==> config.mk <==
export PLATFORM = asap7
export DESIGN_NAME = alu_cmd_scheduler
export DESIGN_NICKNAME = d
export VERILOG_FILES = /design/src/rtl/alu_cmd_scheduler.sv
export SDC_FILE = /design/constraint.sdc
export NUM_CORES = 1
export LEC_CHECK = 0
export BUFFER_PORTS_ARGS = -buffer_cell BUFx2_ASAP7_75t_R
export CORE_MARGIN = 1
export CORE_UTILIZATION = 51
export CORNER = BC
export DETAILED_ROUTE_END_ITERATION = 6
export PLACE_DENSITY = 0.83
export SLEW_MARGIN = 20
export SYNTH_ARGS = -nofsm -noshare
export SYNTH_HDL_FRONTEND = slang
export SYNTH_SLANG_ARGS = --single-unit
==> constraint.sdc <==
# times in ps, capacitances in fF
create_clock -name clk -period 225 [get_ports clk]
set_input_delay 45 -clock clk [delete_from_list [all_inputs] [get_ports clk]]
set_output_delay 45 -clock clk [all_outputs]
set_load 1 [all_outputs]
==> src/rtl/alu_cmd_scheduler.sv <==
// alu_cmd_scheduler
//   Arbitrates two command sources round-robin onto a single shared ALU. Only
//   one command is in flight at a time. Each command's operands and op selects
//   are held on the ALU inputs for HOLD_CYCLES cycles. The ALU result is
//   captured at the end of that window and returned with the requester ID.
// Ports
//   clk, rst_n                    clock, synchronous active-low reset
//   reqN_valid/ready              command handshake for requester N (N=0,1)
//   reqN_mode/op/a/b              command: operand enables, op select, operands
//   alu_en, alu_op1_en/op2_en     ALU enable and per-operand enables
//   alu_operand1/2, alu_op1/2_op  operands and op selects to the ALU
//   alu_result                    ALU result (DATA_WIDTH+1 bits, signed)
//   rsp_valid/ready/id/data/err   response handshake and payload
//   busy                          state is not IDLE
//   done_cnt                      completed response handshakes, wraps
//
// state | meaning
// IDLE  | arbitrating; reqN_ready may assert
// ISSUE | command driven onto the ALU for HOLD_CYCLES cycles
// RESP  | response pending until rsp_ready
module alu_cmd_scheduler #(
  parameter int DATA_WIDTH  = 5,
  parameter int HOLD_CYCLES = 3,
  parameter int CNT_W       = 8
) (
  input  logic                  clk,
  input  logic                  rst_n,
  input  logic                  req0_valid,
  output logic                  req0_ready,
  input  logic [1:0]            req0_mode,
  input  logic [2:0]            req0_op,
  input  logic [DATA_WIDTH-1:0] req0_a,
  input  logic [DATA_WIDTH-1:0] req0_b,
  input  logic                  req1_valid,
  output logic                  req1_ready,
  input  logic [1:0]            req1_mode,
  input  logic [2:0]            req1_op,
  input  logic [DATA_WIDTH-1:0] req1_a,
  input  logic [DATA_WIDTH-1:0] req1_b,
  output logic                  alu_en,
  output logic                  alu_op1_en,
  output logic                  alu_op2_en,
  output logic [DATA_WIDTH-1:0] alu_operand1,
  output logic [DATA_WIDTH-1:0] alu_operand2,
  output logic [2:0]            alu_op1_op,
  output logic [1:0]            alu_op2_op,
  input  logic [DATA_WIDTH:0]   alu_result,
  output logic                  rsp_valid,
  input  logic                  rsp_ready,
  output logic                  rsp_id,
  output logic [DATA_WIDTH:0]   rsp_data,
  output logic                  rsp_err,
  output logic                  busy,
  output logic [CNT_W-1:0]      done_cnt
);

  localparam int CW = $clog2(HOLD_CYCLES);

  typedef enum logic [1:0] {IDLE, ISSUE, RESP} state_t;

  state_t                state, state_nxt;
  logic                  last_id;
  logic                  accept, acc_id;
  logic [1:0]            sel_mode;
  logic [1:0]            mode_r;
  logic [2:0]            op_r;
  logic [DATA_WIDTH-1:0] a_r, b_r;
  logic [CW-1:0]         hold_cnt;
  logic                  hold_done;

  // last_id resets to 1 so req0 wins the first tie.
  assign req0_ready = (state == IDLE) & req0_valid & (~req1_valid | last_id);
  assign req1_ready = (state == IDLE) & req1_valid & (~req0_valid | ~last_id);
  assign accept     = req0_ready | req1_ready;
  assign acc_id     = req1_ready;
  assign sel_mode   = acc_id ? req1_mode : req0_mode;
  assign hold_done  = (hold_cnt == '0);

  always_ff @(posedge clk) begin
    if (!rst_n) state <= IDLE;
    else        state <= state_nxt;
  end

  always_comb begin
    state_nxt = state;
    case (state)
      IDLE:    if (accept) state_nxt = (sel_mode == 2'b00) ? RESP : ISSUE;
      ISSUE:   if (hold_done) state_nxt = RESP;
      RESP:    if (rsp_ready) state_nxt = IDLE;
      default: state_nxt = IDLE;
    endcase
  end

  always_ff @(posedge clk) begin
    if (!rst_n) begin
      last_id  <= 1'b1;
      mode_r   <= '0;
      op_r     <= '0;
      a_r      <= '0;
      b_r      <= '0;
      hold_cnt <= '0;
      rsp_id   <= 1'b0;
      rsp_data <= '0;
      rsp_err  <= 1'b0;
      done_cnt <= '0;
    end else begin
      if (accept) begin
        last_id  <= acc_id;
        rsp_id   <= acc_id;
        mode_r   <= sel_mode;
        op_r     <= acc_id ? req1_op : req0_op;
        a_r      <= acc_id ? req1_a : req0_a;
        b_r      <= acc_id ? req1_b : req0_b;
        hold_cnt <= CW'(HOLD_CYCLES - 1);
        // Illegal mode skips the ALU; the error response carries zero data.
        rsp_err  <= (sel_mode == 2'b00);
        if (sel_mode == 2'b00) rsp_data <= '0;
      end
      if (state == ISSUE) begin
        if (hold_done) rsp_data <= alu_result;
        else           hold_cnt <= hold_cnt - 1'b1;
      end
      if ((state == RESP) && rsp_ready) done_cnt <= done_cnt + CNT_W'(1);
    end
  end

  // Operand/op outputs are straight from the command register so they stay
  // stable through ISSUE and keep their last values in RESP and IDLE.
  assign alu_en       = (state == ISSUE);
  assign alu_op1_en   = alu_en & mode_r[1];
  assign alu_op2_en   = alu_en & mode_r[0];
  assign alu_operand1 = a_r;
  assign alu_operand2 = b_r;
  assign alu_op1_op   = op_r;
  assign alu_op2_op   = op_r[1:0];
  assign rsp_valid    = (state == RESP);
  assign busy         = (state != IDLE);

endmodule

==> results.txt, run 1 <==
Hold WC Path Type: primary input to flop
placed cell count: 348
row count: 27
initial core utilization: 51.9%
Final Cell Area: 35.1 sq um
Clock Pin Slew Worst Setup and Hold Paths: 25 ps
power per cell area: 21,900 nW/um^2
critical path data arrival time: 164 ps
I/O Buffers: 78
post-synthesis average cell area: 0.122 sq um
Max-Cap Viols: 0
CP Launch Type: flop
first-pass GRT wire length: 956 um
crit path capture type: output pin
core box area: 53.5 sq um
Final nets: 346
clock root buffer: BUFx2
Inserted Diodes: 0
RSZ-0062 raised after global routing: no
hold_buf cts: 0
Die Y: 9.38 um
ys flop type: DFFHQNx1
drt drc: 0
CTS Sinks: 36
die width: 9.38 um
worst-case vdd ir drop: 0.00513 V
worst skew pair latency: 39 ps
post-place setup slack: 38.3 ps
critical path, cell by cell: BUFx3 -> NAND2x1 -> INVx1 -> BUFx2
GRT Util Overall: 8.43%
commonest non-fill, non-tap cells in the layout: BUFx2 (83), INVx1 (41), DFFHQNx1 (35), OA21x2 (30), AO21x1 (21)
final worst path period share: 93.0%
Crit path required time: 180 ps
minimum clock period: 209 ps
Yosys cell types: 25
global route total overflow: 0
worst hold path depth: 2
Routability Congestion: 0.504
Pre-Repair DR Iteration Count: 3
HPWL Detailed: 452 um
CP max-delay cell: DFFHQNx1
vias in the first global route: 2,241
instance count of the mapped netlist: 227
commonest non-fill, non-tap cell in the layout: BUFx2
cts bufs inserted: 5
Final Skew: 3.78 ps
Fmax: 4780 MHz
layout cell share with drive strength beyond 1: 53.6%
flops & latches, synth: 36
CTS tree: done
placed cell area: 34.1 sq um
Leakage: 21.2 nW
Setup TNS: 0 ps
Setup violations, final: 0
reg2reg path depth: 6
detailed-route via count: 2,305
largest net degree at the start of global routing: 35
routed wire length: 587 um
Area growth, synth to finish: 26.4%
Syn Nets: 268
CP Max Fanout: 7
Worst Slack Setup Final: 15.8 ps
ANT nets after route: 0
count of pins over their slew limit: 0
Mapped Area: 27.8 sq um
Vias/cell: 6.40
WS Path Type: flop to output pin
register area share after synthesis: 37.8%
Iter 0 DRT Violations: 29
Clock Path Buffers: 2
Ports: 79
H-tree lvl count: 2
Ys Warns: 1
DIE AREA: 88.0 sq um
worst-margin pin slew: 69.8 ps
drt wl/cell: 1.63 um
Core Util, Final: 65.6%
critical path's largest stage delay: 50 ps
status: finished, final reports clean
share of synthesized registers carrying an async set or reset: 0%
Final Non-Filler Cells: 360
Hold Vio Cnt, Final: 0
Slew HR: 78.2%
-- final cells by class --
type / instances / area [sq um]
inverters: 41 / 1.79
multi-input cells: 132 / 13.9
clock buffers: 7 / 0.598
fillers: 307 / 18.4
flip-flops and latches: 36 / 10.5
well taps: 54 / 1.57
clock inverters: 1 / 0.0729
repair buffers: 89 / 6.65
-- where the power goes --
part | internal (mW) | switching, mW
logic | 0.163 | 0.144
registers | 0.302 | 0.0215
clock network | 0.0537 | 0.0834
total | 0.519 | 0.249
-- logic make-up (layout without fill, tap and decap cells) --
kind of cell              count (synthesis)  after routing  share of synthesized area (%)
and+or+nand+nor                          44             44                           14.9
buffers and inverters                    59            138                           12.1
AOI/OAI and AO/OA                        86             86                           34.1
xor gates and xnor gates                  2              2                           1.15
DFF                                      36             36                           37.8
-- per-layer routing --
layer	wire (um)	GRT usage, %	part of all wire, %	vias up
M3	266	15.9	45	145
M4	63	3.24	11	51
M6	0	0	0	0
M7	0	0	0	-
M5	39	3.92	6.6	0
M1	-	-	-	930
M2	218	18.2	37	1179
-- worst max-delay path: cells and delay by family, from the launching register on --
kind                   cells  cell delay (ps)
and+or+nand+nor            1               21
buffers and inverters      3               55
DFF                        1               50
-- final timing paths --
| kind | slack [ps] | endpoint | start |
|---|---|---|---|
| max | 16 | alu_en | state[1] |
| min | 19 | rsp_data[2] | alu_result[2] |
| max reg2reg | 47 | alu_operand2[1] | state[1] |
| min reg2reg | 44 | rsp_data[2] | rsp_data[2] |
-- Yosys cell counts, types with 3 or more instances --
master / number / share of area [%]
AND2x2: 6 / 1.9
AND3x1: 9 / 2.8
AO21x1: 21 / 6.6
AO32x1: 7 / 2.9
AOI211x1: 3 / 1.9
BUFx2: 13 / 3.4
BUFx6f: 3 / 1.6
DFFHQNx1: 36 / 38
INVx1: 41 / 6.5
NAND2x1: 6 / 1.9
NOR2x1: 9 / 2.8
OA211x2: 20 / 8.4
OA21x2: 30 / 11
OR2x2: 4 / 1.3
OR3x1: 4 / 1.3
-- flip-flops by register name, summed over array words and instances, names as in the netlist --
name and flops:
alu_op1_op 3, alu_operand1 5, alu_operand2 5, done_cnt 8
hold_cnt 2, last_id 1, mode_r 2, rsp_data 6
rsp_err 1, rsp_id 1, state 2
-- stage by stage --
step / hold WS (ps) / total power, mW
6_report: 19.0 / 0.768
2_1_floorplan: 44.9 / 0.569
3_3_place_gp: 43.0 / 0.630
5_1_grt: 16.3 / 0.793
4_1_cts: 18.3 / 0.768
3_5_place_dp: 43.4 / 0.632
-- timing repair --
| item | 4_1_cts | 5_1_grt |
|---|---|---|
| setup buffers | 2 | 2 |
| cloned | 0 | 0 |
| endpoints found under the hold margin | 0 | 0 |
| resized for setup | 1 | 0 |
| setup endpoints to repair | 2 | 1 |
(Power assumes the default switching activity.)
==> inputs of run 2 (changes only) <==
--- a/config.mk
+++ b/config.mk
@@ -6,11 +6,13 @@
 export NUM_CORES = 1
 export LEC_CHECK = 0
 export BUFFER_PORTS_ARGS = -buffer_cell BUFx2_ASAP7_75t_R
+export CELL_PAD_IN_SITES_DETAIL_PLACEMENT = 1
+export CELL_PAD_IN_SITES_GLOBAL_PLACEMENT = 1
 export CORE_MARGIN = 1
-export CORE_UTILIZATION = 51
+export CORE_UTILIZATION = 38
 export CORNER = BC
 export DETAILED_ROUTE_END_ITERATION = 6
-export PLACE_DENSITY = 0.83
+export PLACE_DENSITY = 0.82
 export SLEW_MARGIN = 20
 export SYNTH_ARGS = -nofsm -noshare
 export SYNTH_HDL_FRONTEND = slang
==> run 2 against run 1 <==
  * Power up 0.99%
  * Critical path depth unchanged
  * Die area up 26%
  * Cell area increased by 0.33%
  * Clock power rose by 5%
  * Worst setup slack worse by 8.0 ps
  * Via count grew 0.39%
  * Non-clock buffer count down 2
  * Sequential cell count unchanged
  * Register-to-register slack lost 6 ps
  * Critical path type unchanged
  * Highest routed layer unchanged
==> results.txt, run 2 (synthesized netlist as in run 1, its figures left out) <==
status: finished, final reports clean
drt wl/cell: 1.82 um (+12%)
Routability Congestion: 0.534 (+6.0%)
Fmax: 4610 MHz (-3.7%)
Worst Slack Setup Final: 7.87 ps (-7.97 ps)
Seq pwr share: 41.7% (-0.5 points)
hold_buf cts: 0 (unchanged)
largest net degree at the start of global routing: 35 (unchanged)
Die Y: 10.6 um (+12%)
CTS tree: done
H-tree lvl count: 2 (unchanged)
switching part of the total: 31.9% (-0.49 points)
count of pins over their slew limit: 0 (unchanged)
Design Power: 0.776 mW (+0.99%)
worst-margin pin slew: 63.1 ps (-6.73 ps)
worst-case vdd ir drop: 0.00441 V (-14%)
Iter 0 DRT Violations: 59 (+100%)
clock root buffer: BUFx2
GRT Util Overall: 7.54% (-0.89 points)
RR Startpoint: state[0]
reg2reg path depth: 5 (-1)
Setup TNS: 0 ps (unchanged)
vias in the first global route: 2,389 (+6.6%)
HPWL Detailed: 512 um (+13%)
commonest non-fill, non-tap cells in the layout: BUFx2 (84), INVx1 (41), DFFHQNx1 (35), OA21x2 (30), AO21x1 (21)
Ports: 79 (unchanged)
Setup crit start: state[0]
layout cell share with drive strength beyond 1: 53.5% (-0.13 points)
minimum clock period: 217 ps (+7.97 ps)
Final nets: 344 (-0.58%)
cts bufs inserted: 5 (unchanged)
global route total overflow: 0 (unchanged)
hold path start: alu_result[0]
core box area: 71.0 sq um (+33%)
Clk network pwr share: 18.6% (+0.7 points)
critical path data arrival time: 172 ps (+8 ps)
CP Launch Type: flop
power per cell area: 22,000 nW/um^2 (+0.65%)
row count: 31 (+15%)
Setup violations, final: 0 (unchanged)
routed wl M4: 53 um (-16%)
Area growth, synth to finish: 26.9%
routed wire length: 664 um (+13%)
I/O Buffers: 78 (unchanged)
wl on M2: 267 um (+22%)
Slew HR: 80.3% (+2.1 points)
DIE AREA: 111 sq um (+26%)
combinational power share: 39.8% (-0.2 points)
Max-Cap Viols: 0 (unchanged)
crit path capture: req1_ready
Hold Vio Cnt, Final: 0 (unchanged)
r2r setup slk: 40 ps (-6 ps)
commonest non-fill, non-tap cell in the layout: BUFx2
post-place setup slack: 27.7 ps (-10.6 ps)
crit path capture type: output pin
Clock Path Buffers: 2 (unchanged)
Clock Pin Slew Worst Setup and Hold Paths: 24 ps (about the same)
worst skew pair latency: 37 ps (about the same)
M3 WL: 302 um (+14%)
Sw Pwr: 0.248 mW (-0.54%)
Crit path required time: 180 ps (about the same)
final hold slack: 19.2 ps (+0.223 ps)
WS Path Type: flop to output pin
Final Skew: 2.69 ps (-1.09 ps)
CP Max Fanout: 18 (+11)
RSZ-0062 raised after global routing: no
register with the most flip-flops: done_cnt
first-pass GRT wire length: 1080 um (+13%)
drt drc: 0 (unchanged)
final worst path period share: 96.5% (+3.5 points)
Hold WC Path Type: primary input to flop
max reg flops: 8 (unchanged)
Inserted Diodes: 0 (unchanged)
detailed-route via count: 2,314 (+0.39%)
initial core utilization: 39.2% (-13 points)
Pre-Repair DR Iteration Count: 4 (+1)
r2r endpoint: rsp_data[3]
Pint: 0.528 mW (+1.7%)
ANT nets after route: 0 (unchanged)
Core Util, Final: 49.7% (-16 points)
CTS Sinks: 36 (unchanged)
biggest regs: done_cnt (8), rsp_data (6)
Leakage: 21.1 nW (-0.36%)
die width: 10.6 um (+12%)
Vias/cell: 6.34 (-0.98%)
## run 2: changes by cell type in the layout (fill, tap and decap cells not counted), sizes merged
cell  before  now
BUF       96   94
INV       42   41
## run 2: repair_timing
item,CTS,global route
gates resized for setup,1,1
setup buffers,0,1
setup endpoints to repair,2,2
## run 2: how the worst min path moves through the flow
stage / to / slack, ps / cells after the start
5_1_grt: rsp_data[1] / 18 / 2
3_5_place_dp: rsp_data[2] / 43 / 2
2_1_floorplan: rsp_data[0] / 45 / 2
3_3_place_gp: rsp_data[2] / 43 / 2
4_1_cts: rsp_data[0] / 19 / 2
6_report: rsp_data[0] / 19 / 2
## run 2: layer usage
metal	up-vias	part of all wire, %	GRT usage, %
M1	925	-	-
M2	1216	40	16.2
M3	125	45	15.0
M4	48	8.0	2.15
M5	0	6.2	3.38
M6	0	0	0
M7	-	0	0
## run 2: metrics by stage
| step | std cells | instance area [sq um] |
|---|---|---|
| 5_1_grt | 365 | 35.3 |
| 3_3_place_gp | 357 | 34.4 |
| 4_1_cts | 364 | 35.1 |
| 2_1_floorplan | 227 | 27.8 |
| 3_5_place_dp | 357 | 34.4 |
| 6_report | 365 | 35.3 |
## run 2: power groups by stage
stage	sequential, mW	combinational [mW]	clock, mW
global route	0.326	0.324	0.153
CTS	0.324	0.308	0.146
detailed placement	0.333	0.307	0
global placement	0.333	0.303	0
finish	0.323	0.308	0.144
floorplan	0.326	0.243	0
## run 2: cell type report
cell class / count / area, sq um
clock buffer: 7 / 0.671
fill: 544 / 35.7
inverter: 41 / 1.79
multi-input combinational: 132 / 14.0
sequential: 36 / 10.5
tap: 62 / 1.81
timing repair buffer: 87 / 6.47
## run 2: worst max-delay path: stages (launching register included)
cell and delay [ps]:
DFFHQNx2 54, AND3x4 32, OAI21x1 17, INVx1 12, BUFx2 15
==> inputs of run 3 (changes only) <==
--- a/config.mk
+++ b/config.mk
@@ -13,6 +13,7 @@
 export CORNER = BC
 export DETAILED_ROUTE_END_ITERATION = 6
 export PLACE_DENSITY = 0.82
+export RECOVER_POWER = 50
 export SLEW_MARGIN = 20
 export SYNTH_ARGS = -nofsm -noshare
 export SYNTH_HDL_FRONTEND = slang
==> run 3 against run 2 <==
  * Maximum frequency about the same
  * Critical path type unchanged
  * Sequential cell count unchanged
  * Sequential power is essentially flat
  * Cell area is essentially flat
  * Register-to-register slack about the same
==> results.txt, run 3 (synthesized netlist as in run 1, its figures left out) <==
status: finished, final reports clean
first-pass GRT wire length: 1080 um (unchanged)
biggest regs: done_cnt (8), rsp_data (6)
Die Y: 10.6 um (unchanged)
vias in the first global route: 2,389 (unchanged)
critical path's largest stage delay: 54 ps (about the same)
Core Util, Final: 49.6% (about the same)
Hold Vio Cnt, Final: 0 (unchanged)
CTS tree: done
Area growth, synth to finish: 26.8% (about the same)
Final Cell Area: 35.2 sq um (about the same)
global route total overflow: 0 (unchanged)
Crit path required time: 180 ps (about the same)
Setup TNS: 0 ps (unchanged)
Clock Pin Slew Worst Setup and Hold Paths: 24 ps (about the same)
minimum clock period: 217 ps (+0.0166 ps)
Pint: 0.527 mW (-0.21%)
ANT nets after route: 0 (unchanged)
commonest non-fill, non-tap cell in the layout: BUFx2
Sw Pwr: 0.248 mW (+0.24%)
crit path buf inv count: 2 (unchanged)
Hold WC Path Type: primary input to flop
final worst path period share: 96.5% (about the same)
crit-path leading delay family: flip-flops
CTS Sinks: 36 (unchanged)
Leakage: 21.1 nW (-0.30%)
layout cell share with drive strength beyond 1: 53.5% (unchanged)
commonest non-fill, non-tap cells in the layout: BUFx2 (86), INVx1 (41), DFFHQNx1 (35), OA21x2 (30), AO21x1 (21)
CP Max Fanout: 18 (unchanged)
Vias/cell: 6.33 (-0.13%)
switching part of the total: 32.0% (+0.099 points)
critical path data arrival time: 172 ps (about the same)
Final nets: 344 (unchanged)
H-tree lvl count: 2 (unchanged)
core box area: 71.0 sq um (unchanged)
row count: 31 (unchanged)
initial core utilization: 39.2% (unchanged)
worst-margin pin slew: 63.4 ps (+0.297 ps)
Clk network pwr share: 18.7% (about the same)
critical path, cell by cell: AND3x4 -> OAI21x1 -> INVx1 -> BUFx2
I/O Buffers: 78 (unchanged)
GRT Util Overall: 7.54% (unchanged)
Routability Congestion: 0.534 (unchanged)
HPWL Detailed: 512 um (unchanged)
Slew HR: 80.2% (-0.093 points)
power per cell area: 22,000 nW/um^2 (about the same)
Max-Cap Viols: 0 (unchanged)
WS Path Type: flop to output pin
register with the most flip-flops: done_cnt
clock root buffer: BUFx2
Final Skew: 2.83 ps (+0.135 ps)
worst-case vdd ir drop: 0.00443 V (+0.54%)
CP max-delay cell: DFFHQNx2
largest net degree at the start of global routing: 35 (unchanged)
max reg flops: 8 (unchanged)
RSZ-0062 raised after global routing: no
Ports: 79 (unchanged)
Setup violations, final: 0 (unchanged)
worst skew pair latency: 38 ps (about the same)
drt drc: 0 (unchanged)
Inserted Diodes: 0 (unchanged)
drt wl/cell: 1.82 um (-0.15%)
die width: 10.6 um (unchanged)
combinational power share: 39.6% (-0.2 points)
Fmax: 4610 MHz (about the same)
routed wire length: 663 um (-0.15%)
Pre-Repair DR Iteration Count: 3 (-1)
count of pins over their slew limit: 0 (unchanged)
DIE AREA: 111 sq um (unchanged)
placed cell area: 34.4 sq um (unchanged)
CP Launch Type: flop
cts bufs inserted: 5 (unchanged)
Clock Path Buffers: 2 (unchanged)
final hold slack: 19.2 ps (-0.0649 ps)
crit path capture type: output pin
detailed-route via count: 2,311 (-0.13%)
Seq pwr share: 41.7% (about the same)
Iter 0 DRT Violations: 53 (-10%)
run 3: cell types whose count changed in the layout (fill, tap and decap cells not counted):
cell | before | now
BUFx2 | 84 | 86
BUFx3 | 9 | 7
run 3: worst register-to-register path: cells and delay by family, from the launching register on:
kind,cells,stage delay [ps]
flip-flops,1,54
buffers and inverters,1,21
AND/OR/NAND/NOR,1,32
AO/OA/AOI/OAI,3,70
run 3: area by class of cell:
class	count	area [sq um]
fill	545	35.7
multi-input combinational	132	14.0
sequential	36	10.5
timing repair buffer	87	6.44
tap	62	1.81
inverter	41	1.79
clock buffer	7	0.671
run 3: path summary, 6_finish.rpt:
kind,start,end,slack (ps),cells after the start
min,alu_result[0],rsp_data[0],19,2
max reg2reg,state[0],rsp_data[3],40,5
max,state[0],req1_ready,8,4
min reg2reg,rsp_data[2],rsp_data[2],44,2
run 3: timing repair:
item,CTS,global route
endpoints found under the hold margin,0,0
endpoints found under the setup margin,2,2
setup buffers,0,1
resized for setup,1,1
hold buffers,0,0
gates cloned,0,0
run 3: through the flow:
stage                     cells  setup WS [ps]  power (mW)
after floorplan             227           48.0       0.569
after global placement      357           30.8       0.636
after detailed placement    357           27.7       0.640
after CTS                   364           1.45       0.778
after global routing        365           1.59       0.801
final                       365           7.85       0.775
run 3: layer usage:
layer | wire length, um | global-route usage [%]
M7 | 0 | 0
M6 | 0 | 0
M5 | 42 | 3.38
M4 | 56 | 2.15
M3 | 301 | 15.0
M2 | 263 | 16.2
run 3: power groups by stage:
stage | sequential [mW] | combinational, mW | clock, mW
after floorplan | 0.326 | 0.243 | 0
after global placement | 0.333 | 0.303 | 0
after detailed placement | 0.333 | 0.307 | 0
after CTS | 0.324 | 0.308 | 0.146
after global routing | 0.326 | 0.323 | 0.153
final | 0.323 | 0.307 | 0.145
